[src/rtl/booth_pkg.sv]
// Shared definitions for the Booth partial-product accumulator.
// Holds the default datapath parameters, the accumulator state encoding,
// and a helper that sizes the partial-product index counter.
package booth_pkg;

  localparam int DEFAULT_P_W   = 64;
  localparam int DEFAULT_SHIFT = 4;
  localparam int DEFAULT_NPP   = 8;

  typedef enum logic [1:0] {
    ST_IDLE = 2'd0,
    ST_ACC  = 2'd1,
    ST_DONE = 2'd2
  } acc_state_e;

  // Index counter width: ceil(log2(n)), but never narrower than one bit.
  function automatic int idx_w(input int n);
    return (n > 1) ? $clog2(n) : 1;
  endfunction

endpackage

[src/rtl/pp_align.sv]
// Combinational alignment of one partial product.
// Ports:
//   data_i : partial product as delivered by the Booth encoder
//   k_i    : index of this partial product within the operation
//   data_o : data_i << (k_i*SHIFT), truncated to P_W bits
module pp_align
  import booth_pkg::*;
#(
  parameter int P_W   = DEFAULT_P_W,
  parameter int SHIFT = DEFAULT_SHIFT,
  parameter int KW    = 3
) (
  input  logic [P_W-1:0] data_i,
  input  logic [KW-1:0]  k_i,
  output logic [P_W-1:0] data_o
);

  logic [31:0] sh_amt;

  // Shift amounts of P_W or more simply yield zero, which is the
  // required modulo-2^P_W behaviour.
  assign sh_amt = 32'(k_i) * 32'(SHIFT);
  assign data_o = data_i << sh_amt;

endmodule

[src/rtl/pp_seq_accumulator.sv]
// Sequential accumulator for Booth partial products.
// Partial product k (from 0) is added as pp_data << (k*SHIFT), modulo
// 2^P_W. An operation ends on pp_last, or is truncated after NPP
// products with res_err set. The result is held until res_ready.
// Ports:
//   clk, rst_n          : clock, asynchronous active-low reset
//   flush               : synchronous abort, overrides everything
//   pp_valid/pp_ready   : partial-product handshake
//   pp_data, pp_last    : partial product and end-of-operation marker
//   res_valid/res_ready : result handshake
//   res_data, res_err   : accumulated value and truncation flag
module pp_seq_accumulator
  import booth_pkg::*;
#(
  parameter int P_W   = DEFAULT_P_W,
  parameter int SHIFT = DEFAULT_SHIFT,
  parameter int NPP   = DEFAULT_NPP
) (
  input  logic           clk,
  input  logic           rst_n,
  input  logic           flush,
  input  logic           pp_valid,
  output logic           pp_ready,
  input  logic [P_W-1:0] pp_data,
  input  logic           pp_last,
  output logic           res_valid,
  input  logic           res_ready,
  output logic [P_W-1:0] res_data,
  output logic           res_err
);

  localparam int KW = idx_w(NPP);

  acc_state_e     state_q, state_d;
  logic [P_W-1:0] acc_q, acc_d;
  logic [KW-1:0]  k_q, k_d;
  logic           err_q, err_d;

  logic [P_W-1:0] aligned;
  logic           accept;

  pp_align #(
    .P_W  (P_W),
    .SHIFT(SHIFT),
    .KW   (KW)
  ) u_align (
    .data_i(pp_data),
    .k_i   (k_q),
    .data_o(aligned)
  );

  assign accept = pp_valid && pp_ready;

  // State and datapath registers
  always_ff @(posedge clk or negedge rst_n) begin
    if (!rst_n) begin
      state_q <= ST_IDLE;
      acc_q   <= '0;
      k_q     <= '0;
      err_q   <= 1'b0;
    end else begin
      state_q <= state_d;
      acc_q   <= acc_d;
      k_q     <= k_d;
      err_q   <= err_d;
    end
  end

  // Next-state logic
  always_comb begin
    state_d = state_q;
    acc_d   = acc_q;
    k_d     = k_q;
    err_d   = err_q;
    if (flush) begin
      state_d = ST_IDLE;
      acc_d   = '0;
      k_d     = '0;
      err_d   = 1'b0;
    end else begin
      unique case (state_q)
        ST_IDLE: begin
          if (accept) begin
            // First product replaces whatever the previous result left.
            acc_d = pp_data;
            k_d   = KW'(1);
            if (pp_last || (NPP == 1)) begin
              state_d = ST_DONE;
              err_d   = (NPP == 1) && !pp_last;
            end else begin
              state_d = ST_ACC;
            end
          end
        end
        ST_ACC: begin
          if (accept) begin
            acc_d = acc_q + aligned;
            k_d   = k_q + KW'(1);
            if (pp_last) begin
              state_d = ST_DONE;
            end else if (k_q == KW'(NPP - 1)) begin
              state_d = ST_DONE;
              err_d   = 1'b1;
            end
          end
        end
        ST_DONE: begin
          if (res_ready) begin
            state_d = ST_IDLE;
            k_d     = '0;
            err_d   = 1'b0;
          end
        end
        default: begin
          state_d = ST_IDLE;
        end
      endcase
    end
  end

  // Outputs
  always_comb begin
    pp_ready  = ((state_q == ST_IDLE) || (state_q == ST_ACC)) && !flush;
    res_valid = (state_q == ST_DONE);
    res_data  = acc_q;
    res_err   = err_q;
  end

endmodule
[config.mk]
export PLATFORM = asap7
export DESIGN_NAME = pp_seq_accumulator
export DESIGN_NICKNAME = d
export VERILOG_FILES = /design/src/rtl/booth_pkg.sv /design/src/rtl/pp_align.sv /design/src/rtl/pp_seq_accumulator.sv
export SDC_FILE = /design/constraint.sdc
export NUM_CORES = 1
export LEC_CHECK = 0
export BUFFER_PORTS_ARGS = -buffer_cell BUFx2_ASAP7_75t_R
export CORE_MARGIN = 0.75
export CORE_UTILIZATION = 38
export CORNER = BC
export DETAILED_ROUTE_END_ITERATION = 6
export PLACE_DENSITY = 0.63
export SLEW_MARGIN = 20
export SYNTH_ARGS = -nofsm -noshare
export SYNTH_HDL_FRONTEND = slang
export SYNTH_SLANG_ARGS = --single-unit
[constraint.sdc]
# times in ps, capacitances in fF
create_clock -name clk -period 540 [get_ports clk]
set_clock_uncertainty 5 [all_clocks]
set_input_delay 81 -clock clk [delete_from_list [all_inputs] [get_ports clk]]
set_output_delay 81 -clock clk [all_outputs]
set_load 10 [all_outputs]
# ---- Word-level counts from Yosys, hierarchy flattened
# Index checks and enable logic that the tools add are counted.
dict set report totals {
  regBits 70
  in_bits 70
  output_inout_bits 67
}
dict set report op_classes {
  n_eq_ne 10
  n_shift 1
  n_mux 25
  n_reduce_logical 11
  add_sub_neg 2
}
# op n
set ops {}
lappend ops {{$mux W64} 3}
lappend ops {{$pmux W64 S2} 1}
lappend ops {{$add A64 B64 Y64} 1}
lappend ops {{$shl A64 B5 Y64} 1}
lappend ops {{$ne A3 B3 Y1 const B} 5}
lappend ops {{$mux W2} 7}
lappend ops {{$mux W3} 4}
lappend ops {{$pmux W3 S3} 1}
lappend ops {{$reduce_and A4 Y1} 2}
lappend ops {{$mux W1} 7}
lappend ops {{$reduce_and A7 Y1} 1}
lappend ops {{$pmux W2 S3} 1}
lappend ops {{$ne A4 B4 Y1 const B} 1}
lappend ops {{$reduce_bool A4 Y1} 1}
lappend ops {{$add A3 B1 Y3 const B} 1}
lappend ops {{$eq A3 B3 Y1 const B} 1}
lappend ops {{$ne A3 B2 Y1 const B} 1}
lappend ops {{$pmux W1 S3} 1}
lappend ops {{$reduce_and A3 Y1} 1}
lappend ops {{$reduce_bool A3 Y1} 1}
lappend ops {{$eq A2 B1 Y1 const B} 1}
lappend ops {{$eq A2 B2 Y1 const B} 1}
lappend ops {{$logic_and A1 B1 Y1} 2}
lappend ops {{$logic_not A2 Y1} 1}
lappend ops {{other kinds (2)} 2}

# ---- Depth between registers and ports, before layout
# Gate-level depths: netlist of the first run.
dict set report logic_depth {
  depth_word 7
  depth_mapped 17
}

# ---- By module
# A second synthesis of the first run with hierarchy kept.
dict set report hier_totals {
  hier_cells 1407
  area_unflattened_um2 166.810
}
# module cells_each n_inst area_per_inst_um2
set by_module_without_submodules {}
lappend by_module_without_submodules {pp_seq_accumulator 1069 1 130.374}
lappend by_module_without_submodules {pp_align 338 1 36.435}

# ---- Worst setup path before layout of the first run
# Ideal clock, no wire load.
dict set report synth_path {
  kind {in2reg}
  startpoint {in pp_data[0]}
  endpoint {reg acc_q[45], in the netlist res_data[45]}
  arrival_ps 401.6
  path_buffers 1
  setup_time_ps 14.9
  path_slack_ps 118.5
  stages 14
  required_time_ps 520.1
  cell_sequence {BUFx2 INVx1 OA211x2 OR3x1 XNOR2x1 OR3x1 OR4x1 OA22x2 AO21x2 OR4x1 OA211x2 OA21x2 XOR2x2 AO222x2}
}
dict set report synth_between {
  elab_chain_len 5
}
# element line
set synth_lines {}
lappend synth_lines {{from (decl)} pp_seq_accumulator.sv:24} ;# input logic [P_W-1:0] pp_data,
lappend synth_lines {{$shl A64 B5 Y64} pp_align.sv:23} ;# assign data_o = data_i << sh_amt;
lappend synth_lines {{$add A64 B64 Y64} pp_seq_accumulator.sv:97} ;# acc_d = acc_q + aligned;
lappend synth_lines {{$mux W64} pp_seq_accumulator.sv:96} ;# if (accept) begin
lappend synth_lines {{$pmux W64 S2} pp_seq_accumulator.sv:81} ;# unique case (state_q)
lappend synth_lines {{$mux W64} pp_seq_accumulator.sv:75} ;# if (flush) begin
lappend synth_lines {{to (signal assigned)} pp_seq_accumulator.sv:58} ;# acc_q <= '0;
lappend synth_lines {{to (signal assigned)} pp_seq_accumulator.sv:63} ;# acc_q <= acc_d;
lappend synth_lines {{to (decl)} pp_seq_accumulator.sv:35} ;# logic [P_W-1:0] acc_q, acc_d;
# Every way passes these cells. The select of a mux whose other input is x is not followed.
# A chain may end at the register's enable or synchronous reset.

# ---- Worst setup path in the final report of the first run
dict set report layout_path {
  startpoint {reg k_q[1]}
  endpoint {reg acc_q[62], in the netlist res_data[62]}
}
dict set report layout_between {
  elab_chain_len 5
}
# element line
set layout_lines {}
lappend layout_lines {{from (decl)} pp_seq_accumulator.sv:36} ;# logic [KW-1:0] k_q, k_d;
lappend layout_lines {{from (signal assigned)} pp_seq_accumulator.sv:64} ;# k_q <= k_d;
lappend layout_lines {{$shl A64 B5 Y64} pp_align.sv:23}
lappend layout_lines {{$add A64 B64 Y64} pp_seq_accumulator.sv:97}
lappend layout_lines {{$mux W64} pp_seq_accumulator.sv:96}
lappend layout_lines {{$pmux W64 S2} pp_seq_accumulator.sv:81}
lappend layout_lines {{$mux W64} pp_seq_accumulator.sv:75}
# Every way passes these cells. The select of a mux whose other input is x is not followed.

==> results of run 1 <==
area by class of cell:
class | count | area [µm²]
fill | 2445 | 275.8
multi-input combinational | 1224 | 137.8
sequential | 70 | 26.54
timing repair buffer | 149 | 11.52
inverter | 136 | 5.992
tap | 160 | 4.666
tie | 70 | 3.062
clock buffer | 10 | 1.808
clock inverter | 6 | 0.5249
power by group:
group | internal [mW] | switching, mW
Clock | 0.0944 | 0.0912
Combinational | 0.453 | 0.498
Sequential | 0.157 | 0.0304
Total | 0.704 | 0.620
per-stage QoR:
stage / cell area, µm² / total power, mW / setup slack [ps] / hold slack (ps)
global placement: 189.6 / 1.126 / 77.87 / 36.93
finish: 191.9 / 1.324 / -70.26 / 38.45
floorplan: 182.1 / 1.006 / 118.5 / 32.26
CTS: 191.9 / 1.316 / 73.76 / 37.98
global route: 191.9 / 1.361 / 34.00 / 38.58
detailed placement: 189.6 / 1.129 / 77.10 / 37.82
how the worst max path moves through the flow:
stage,startpoint,endpoint,slack (ps),cells past startpoint
after global placement,k_q[2],res_data[59],78,14
after floorplan,pp_data[0],res_data[45],119,14
after global routing,k_q[1],res_data[62],34,14
after CTS,k_q[2],res_data[59],74,14
after detailed placement,k_q[2],res_data[59],77,14
final,k_q[1],res_data[62],-70,14
sequential cells by signal (all words and copies together) (netlist names):
name / count
res_err: 1
res_data: 64
k_q: 3
state_q: 2
routing by layer:
| layer | wire (µm) | vias to the layer above | share of wire | GRT usage |
|---|---|---|---|---|
| M4 | 792 | 181 | 0.14 | 0.03853 |
| M7 | 0 | - | 0 | 0 |
| M2 | 2087 | 9076 | 0.36 | 0.3012 |
| M5 | 166 | 0 | 0.029 | 0.02808 |
| M3 | 2746 | 1367 | 0.47 | 0.2491 |
| M6 | 0 | 0 | 0 | 0 |
| M1 | - | 5794 | - | - |
kinds of logic (layout without fill, tap and decap cells):
kind of cell	after synthesis	after routing	synth area share
compound gates	592	592	0.3921
xor+xnor	115	115	0.1033
fa+ha+maj	38	38	0.02784
buf+inv	233	301	0.08214
flops	70	70	0.1482
other cells	1	70	0.0002442
simple gates	479	479	0.2463
critical path: stages (launching register included):
cell	delay [ps]
DFFASRHQNx1_ASAP7_75t_R	53
BUFx24_ASAP7_75t_R	33
NAND2x1_ASAP7_75t_R	68
OAI21x1_ASAP7_75t_R	27
AO32x1_ASAP7_75t_R	49
OR4x1_ASAP7_75t_R	36
OA21x2_ASAP7_75t_R	22
OAI21x1_ASAP7_75t_R	10
AO22x2_ASAP7_75t_R	24
OA31x2_ASAP7_75t_R	26
AOI221x1_ASAP7_75t_R	27
OR3x1_ASAP7_75t_R	27
OA211x2_ASAP7_75t_R	28
XOR2x2_ASAP7_75t_R	25
AO222x2_ASAP7_75t_R	18
placed cells by master, fill, tap and decap left out, types with 6 or more instances in the layout:
| cell | count |
|---|---|
| AND2x2_ASAP7_75t_R | 77 |
| AND3x1_ASAP7_75t_R | 31 |
| AND4x1_ASAP7_75t_R | 9 |
| AO211x2_ASAP7_75t_R | 9 |
| AO21x1_ASAP7_75t_R | 124 |
| AO221x1_ASAP7_75t_R | 10 |
| AO222x2_ASAP7_75t_R | 13 |
| AO22x1_ASAP7_75t_R | 10 |
| AO32x1_ASAP7_75t_R | 53 |
| AOI21x1_ASAP7_75t_R | 21 |
| AOI221x1_ASAP7_75t_R | 9 |
| BUFx2_ASAP7_75t_R | 136 |
| BUFx3_ASAP7_75t_R | 10 |
| BUFx8_ASAP7_75t_R | 9 |
| DFFASRHQNx1_ASAP7_75t_R | 70 |
| INVx1_ASAP7_75t_R | 134 |
| MAJx2_ASAP7_75t_R | 38 |
| NAND2x1_ASAP7_75t_R | 109 |
| NAND3x1_ASAP7_75t_R | 7 |
| NOR2x1_ASAP7_75t_R | 20 |
| NOR3x1_ASAP7_75t_R | 6 |
| OA211x2_ASAP7_75t_R | 94 |
| OA21x2_ASAP7_75t_R | 170 |
| OA31x2_ASAP7_75t_R | 33 |
| OAI21x1_ASAP7_75t_R | 25 |
| OR2x2_ASAP7_75t_R | 65 |
| OR3x1_ASAP7_75t_R | 98 |
| OR4x1_ASAP7_75t_R | 49 |
| TIEHIx1_ASAP7_75t_R | 70 |
| XNOR2x2_ASAP7_75t_R | 82 |
| XOR2x2_ASAP7_75t_R | 29 |
==> reports/results.ini, run 1 <==
[status]
run_status=complete, but fails checks
violations_in_the_final_reports=slew limit, setup timing

[worst_setup_path]
critPathRequiredTime_ps=567
worst-endpoint-arrival_ps=637
timing.rr.start=k_q[1]
crit_path_end_kind=flip-flop
critical_path.startpoint_type=flip-flop
ff2ff_setup_slack_ps=-70
path_class=flip-flop to flip-flop
worst-path-max-fanout=171
worst_reg_to_reg_cells=14
reg2reg_to=res_data[62]

[clocking]
numCtsBuffers=9
post-cts-setup-buffers=0
cts_max_level=3
clock_latency_ps=46
cts_root_buf=BUFx8_ASAP7_75t_R
cts_hold_buffers=0
tritoncts=built
clock_pin_slew_on_the_worst_setup_and_hold_paths_ps=13
cts.sinks=70
clock_path_buffers=2
post_cts_resized=0

[pwr]
power_leakage_nw=124.3
cellPowerDensity_nw_per_um2=6899
ir_drop_uv=2076

[timing]
rsz0062_at_grt=false
final_critical_path_setup_slack_ps=-70.26
setup-tns-final_ps=-1449
timing.fmax_mhz=1639
setup_viol=40
max-slew-margin-rel=-0.1519
worst_slew_pin_slew_ps=368.6
hold_viol=0
timing_max_transition_violations_final=44
fin_crit_sh=1.130
finalWorstPathRequiredPeriod_ps=610.3

[global_routing]
grt_pass1_wl_um=8294
grt_util_all_layers=0.1265
pin_count_of_the_biggest_net_entering_global_routing=172
grt_overflow=0
number_of_global_route_vias_before_repair=14040

[drt]
antenna_left=0
drt-vias-per-instance=8.996
first_pass_iters=4
drc=0
initial_drt_markers=467
route.detailed.wl_per_inst_um=3.175
drt-total-wl_um=5794
routed-via-count=16420

[die]
design.die.area_um2=538.7
std_cell_rows=80
fp.dieH_um=23.21
die_x_um=23.21
initial_utilization=0.3829
fp.coreArea_um2=467.7
ioPinCount=137

[synth]
top_reg_cell_synth=DFFASRHQNx1_ASAP7_75t_R
ys_top_cells_by_count=OA21x2_ASAP7_75t_R, INVx1_ASAP7_75t_R, AO21x1_ASAP7_75t_R, NAND2x1_ASAP7_75t_R, OR3x1_ASAP7_75t_R
syn-cell-area_um2=179.1
synth_top_cell_by_area=DFFASRHQNx1_ASAP7_75t_R
yosys_reg_bits=70
synthesis.instances=1528
synthTopCellsByArea=DFFASRHQNx1_ASAP7_75t_R, OA21x2_ASAP7_75t_R, XNOR2x2_ASAP7_75t_R
asyncSetResetFlopFracSynth=1.000
ys_warn_count=1
synth.avg_cell_area_um2=0.1172
synth_cell_types=52
synth_top_area_share=0.1482
ys_seq_area_frac=0.1482
yosys.cell_count.top_type=OA21x2_ASAP7_75t_R

[layout]
drive_above_1_share=0.4757
finish.cell_count_without_fillers=1825
num-nets-final=1730
syn_to_final_growth_pct=7.156
fin_util=0.4103
number_of_antenna_cells_inserted=0

[worst_hold_path]
hp-start=res_data[22]
min-delay-path-class=flip-flop to flip-flop
hold_depth=1
min_to=res_data[22]

[placed_design]
portBuffers=136
detailed_place_hpwl_um=4580
place_inst=1809
gpl.final_weighted_congestion=0.6290

[run]
max_cap_violations=0

Note: power is estimated with default switching activity, not from simulation.
==> inputs of run 2 (changes only) <==
--- a/config.mk
+++ b/config.mk
@@ -11,6 +11,7 @@
 export CORNER = BC
 export DETAILED_ROUTE_END_ITERATION = 6
 export PLACE_DENSITY = 0.63
+export REMOVE_ABC_BUFFERS = 1
 export SLEW_MARGIN = 20
 export SYNTH_ARGS = -nofsm -noshare
 export SYNTH_HDL_FRONTEND = slang
==> reports/results.ini, run 2 (synthesized netlist as in run 1, its figures left out) <==
[worst_setup_path]
critPathRequiredTime_ps=567
worst-endpoint-arrival_ps=511
path_class=flip-flop to flip-flop
crit_path_end_kind=flip-flop
worst-path-max-fanout=70
critical_path.startpoint_type=flip-flop
timing.rr.start=k_q[2]
setup.worst_path.start=k_q[2]

[global_routing]
grt_pass1_wl_um=8171
grt_util_all_layers=0.1242
number_of_global_route_vias_before_repair=14050
grt_overflow=0
pin_count_of_the_biggest_net_entering_global_routing=71

[die]
die_x_um=23.21
ioPinCount=137
fp.coreArea_um2=467.7
std_cell_rows=80
design.die.area_um2=538.7
initial_utilization=0.3829
fp.dieH_um=23.21

[pwr]
switching_share=0.4566
cellPowerDensity_nw_per_um2=6958
sequentialPowerShare=0.142
ir_drop_uv=2690
power_leakage_nw=123.9
power_after_layout_mw=1.335
share_of_power_burned_in_combinational_logic=0.708
power.net_switching_mw=0.6097
clkPwrFrac=0.150
p_int_mw=0.7255

[timing]
hold_viol=0
setup_viol=0
rsz0062_at_grt=false
worst_slew_pin_slew_ps=203.5
whs_ps=38.68
timing.fmax_mhz=2065
timing_max_transition_violations_final=0
finalWorstPathRequiredPeriod_ps=484.4
fin_crit_sh=0.8970
max-slew-margin-rel=0.3642

[drt]
drt-total-wl_um=5693
antenna_left=0
drt-vias-per-instance=8.952
route.detailed.wl_per_inst_um=3.118
first_pass_iters=4
drc=0
initial_drt_markers=481
routed-via-count=16350

[layout]
largest_register_ff_count=64
drive_above_1_share=0.4760
syn_to_final_growth_pct=7.164
layout_commonest_cell=OA21x2_ASAP7_75t_R
nFillCells=2386
layout.cells.most_common_list=OA21x2_ASAP7_75t_R, BUFx2_ASAP7_75t_R, INVx1_ASAP7_75t_R
number_of_antenna_cells_inserted=0
fin_util=0.4103
num-nets-final=1731

[worst_hold_path]
min-delay-path-class=flip-flop to flip-flop
hp-start=res_data[22]

[placed_design]
portBuffers=136
detailed_place_hpwl_um=4412
gpl.final_weighted_congestion=0.6556

[status]
run_status=finished, final reports clean

[run]
max_cap_violations=0

[clocking]
clock_pin_slew_on_the_worst_setup_and_hold_paths_ps=12
cts_max_level=3
clock_latency_ps=46
post-cts-setup-buffers=0
numCtsBuffers=9
cts.sinks=70
cts_root_buf=BUFx8_ASAP7_75t_R
cts_hold_buffers=0
clock_path_buffers=2
tritoncts=built
post_cts_resized=0

==> run 2: cell types whose count changed in the layout (fill, tap and decap cells not counted), sizes merged <==
cell  before  now
BUF      159  164
INV      142  138
==> run 2: final timing paths <==
check,end,slack (ps),cells past startpoint
min in group asynchronous,res_data[31],42,1
max,res_data[62],56,14
max reg2reg,res_data[62],56,14
min,res_data[22],39,1
max in group asynchronous,res_data[2],396,2
min reg2reg,res_data[22],39,1
==> run 2: layer usage <==
layer	track usage	vias to the layer above	part of all wire	wire (µm)
M7	0	-	0	0
M5	0.02568	0	0.029	165
M1	-	5795	-	-
M2	0.2925	9137	0.37	2086
M3	0.2493	1263	0.48	2746
M4	0.03701	152	0.12	694
M6	0	0	0	0
==> run 2: worst max-delay path, stage by stage (launching register included) <==
cell and delay, ps:
DFFASRHQNx1_ASAP7_75t_R 46, BUFx6f_ASAP7_75t_R 28, AND2x2_ASAP7_75t_R 55, AND2x2_ASAP7_75t_R 24
AO32x1_ASAP7_75t_R 32, OR4x1_ASAP7_75t_R 36, OA21x2_ASAP7_75t_R 21, OAI21x1_ASAP7_75t_R 9
AO22x2_ASAP7_75t_R 25, OA31x2_ASAP7_75t_R 27, AOI221x1_ASAP7_75t_R 27, OR3x1_ASAP7_75t_R 27
OA211x2_ASAP7_75t_R 27, XOR2x2_ASAP7_75t_R 24, AO222x2_ASAP7_75t_R 18
==> run 2: layout make-up <==
cell class / count / area (µm²) / area share
Multi-Input combinational cell: 1224 / 137.8 / 0.7180
Sequential cell: 70 / 26.54 / 0.1383
Timing Repair Buffer: 150 / 11.31 / 0.05895
Inverter: 136 / 5.992 / 0.03122
Tap cell: 160 / 4.666 / 0.02431
Tie cell: 70 / 3.062 / 0.01595
Clock buffer: 14 / 2.406 / 0.01253
Clock inverter: 2 / 0.1458 / 0.0007596
==> run 2: power groups by stage <==
stage	registers (mW)	logic, mW	clock network (mW)
2_1_floorplan	0.195	0.796	0
3_3_place_gp	0.192	0.933	0
3_5_place_dp	0.192	0.935	0
4_1_cts	0.189	0.938	0.202
5_1_grt	0.191	0.973	0.209
6_report	0.190	0.946	0.200
==> run 2: per-stage QoR <==
step                      setup WS [ps]  TNS, ps  std cells  instance area, µm²
after floorplan                  -336.6   -16430       1500               173.4
after global placement            82.72        0       1810               189.4
after detailed placement          80.61        0       1810               189.4
after CTS                         78.36        0       1826               191.9
after global routing              62.74        0       1826               191.9
final                             55.63        0       1826               191.9
==> inputs of run 3 (changes only) <==
--- a/config.mk
+++ b/config.mk
@@ -5,14 +5,15 @@
 export SDC_FILE = /design/constraint.sdc
 export NUM_CORES = 1
 export LEC_CHECK = 0
-export BUFFER_PORTS_ARGS = -buffer_cell BUFx2_ASAP7_75t_R
 export CORE_MARGIN = 0.75
 export CORE_UTILIZATION = 38
 export CORNER = BC
 export DETAILED_ROUTE_END_ITERATION = 6
-export PLACE_DENSITY = 0.63
+export DONT_BUFFER_PORTS = 1
+export PLACE_DENSITY = 0.61
 export REMOVE_ABC_BUFFERS = 1
 export SLEW_MARGIN = 20
 export SYNTH_ARGS = -nofsm -noshare
 export SYNTH_HDL_FRONTEND = slang
 export SYNTH_SLANG_ARGS = --single-unit
+export TNS_END_PERCENT = 5
==> reports/results.ini, run 3 (synthesized netlist as in run 1, its figures left out) <==
[run]
max_cap_violations=0

[layout]
drive_above_1_share=0.4279
largest_register_ff_count=64
syn_to_final_growth_pct=1.807
final_cell_area_um2=182.3
fin_util=0.3898
layout.cells.most_common_list=OA21x2_ASAP7_75t_R, INVx1_ASAP7_75t_R, AO21x1_ASAP7_75t_R
num-nets-final=1593
layout_commonest_cell=OA21x2_ASAP7_75t_R
finish.cell_count_without_fillers=1686
number_of_antenna_cells_inserted=0
nFillCells=2344

[clocking]
cts_max_level=3
post_cts_resized=0
post-cts-setup-buffers=0
clock_pin_slew_on_the_worst_setup_and_hold_paths_ps=13
cts_hold_buffers=0
tritoncts=built
clock_latency_ps=45
cts.sinks=70
clock_path_buffers=2
numCtsBuffers=9
cts_root_buf=BUFx8_ASAP7_75t_R

[drt]
drt-total-wl_um=5689
initial_drt_markers=452
wl_m2_um=2031
drt-vias-per-instance=9.275
drc=0
antenna_left=0
first_pass_iters=5
routed-via-count=15640
m4WireLength_um=751
detailroute.wirelength.m3_um=2701
route.detailed.wl_per_inst_um=3.374

[die]
fp.dieH_um=23.21
die_x_um=23.21
std_cell_rows=80
design.die.area_um2=538.7
initial_utilization=0.3829
fp.coreArea_um2=467.7
ioPinCount=137

[timing]
whs_ps=15.47
hold_viol=0
rsz0062_at_grt=false
finalWorstPathRequiredPeriod_ps=540.5
max-slew-margin-rel=0.3255
timing_max_transition_violations_final=0
setup_viol=1
worst_slew_pin_slew_ps=215.8
final_critical_path_setup_slack_ps=-0.4693
fin_crit_sh=1.001
timing.fmax_mhz=1850
setup-tns-final_ps=-0.4693

[global_routing]
grt_util_all_layers=0.1232
number_of_global_route_vias_before_repair=13190
grt_overflow=0
pin_count_of_the_biggest_net_entering_global_routing=172
grt_pass1_wl_um=8037

[status]
violations_in_the_final_reports=setup timing
run_status=complete, but fails checks

[placed_design]
gpl.final_weighted_congestion=0.6516
place_inst=1671
detailed_place_hpwl_um=4387
preCtsSetupSlack_ps=69.92
placement.cell_area_um2=179.5
portBuffers=0

[worst_setup_path]
worst_reg_to_reg_cells=15
worst-path-max-fanout=160
crit_path_end_kind=flip-flop
worst-endpoint-arrival_ps=567
critPathRequiredTime_ps=566
path_class=flip-flop to flip-flop
critical_path.startpoint_type=flip-flop

[pwr]
power_leakage_nw=118.8
cellPowerDensity_nw_per_um2=7035
ir_drop_uv=2501
power_after_layout_mw=1.283

[worst_hold_path]
min-delay-path-class=primary input to async pin

run 3: cell count changes in the layout (fill, tap and decap cells not counted), sizes merged:
cell  previous run  this run
BUF            164        26
INV            138       136
run 3: worst max-delay path: stages, from the launching register on:
cell	delay [ps]
DFFASRHQNx1_ASAP7_75t_R	52
BUFx24_ASAP7_75t_R	27
BUFx24_ASAP7_75t_R	24
NAND2x1_ASAP7_75t_R	50
OA211x2_ASAP7_75t_R	28
OR3x1_ASAP7_75t_R	15
OA21x2_ASAP7_75t_R	21
XNOR2x2_ASAP7_75t_R	35
OR4x1_ASAP7_75t_R	40
OR5x1_ASAP7_75t_R	41
AO31x2_ASAP7_75t_R	19
AND3x1_ASAP7_75t_R	20
OA31x2_ASAP7_75t_R	23
OA21x2_ASAP7_75t_R	18
XOR2x2_ASAP7_75t_R	24
AO21x1_ASAP7_75t_R	13
run 3: cell type report:
cell class,count,area [µm²],area share
Clock buffer,14,2.406,0.01319
Inverter,136,5.992,0.03286
Multi-Input combinational cell,1224,137.8,0.7558
Sequential cell,70,26.54,0.1455
Tap cell,160,4.666,0.02559
Tie cell,70,3.062,0.01679
Timing Repair Buffer,12,1.866,0.01024
run 3: final timing paths:
check / end / slack [ps] / startpoint
worst max-delay path: res_data[59] / -0.5 / k_q[1]
worst min-delay path: res_data[30] / 15 / rst_n
worst max register to register: res_data[59] / -0.5 / k_q[1]
worst min register to register: res_data[22] / 36 / res_data[22]
max in group asynchronous: res_data[51] / 489 / rst_n
min in group clk: k_q[0] / 25 / flush
run 3: where the power goes:
part,total [mW],switching (mW),internal (mW)
sequential,0.188,0.0307,0.157
clock,0.195,0.0803,0.115
combinational,0.900,0.471,0.429
run 3: per-layer routing:
metal	track usage	share of wire
M7	0	0
M6	0	0.00018
M5	0.02890	0.036
M4	0.04518	0.13
M3	0.2444	0.47
M2	0.2825	0.36
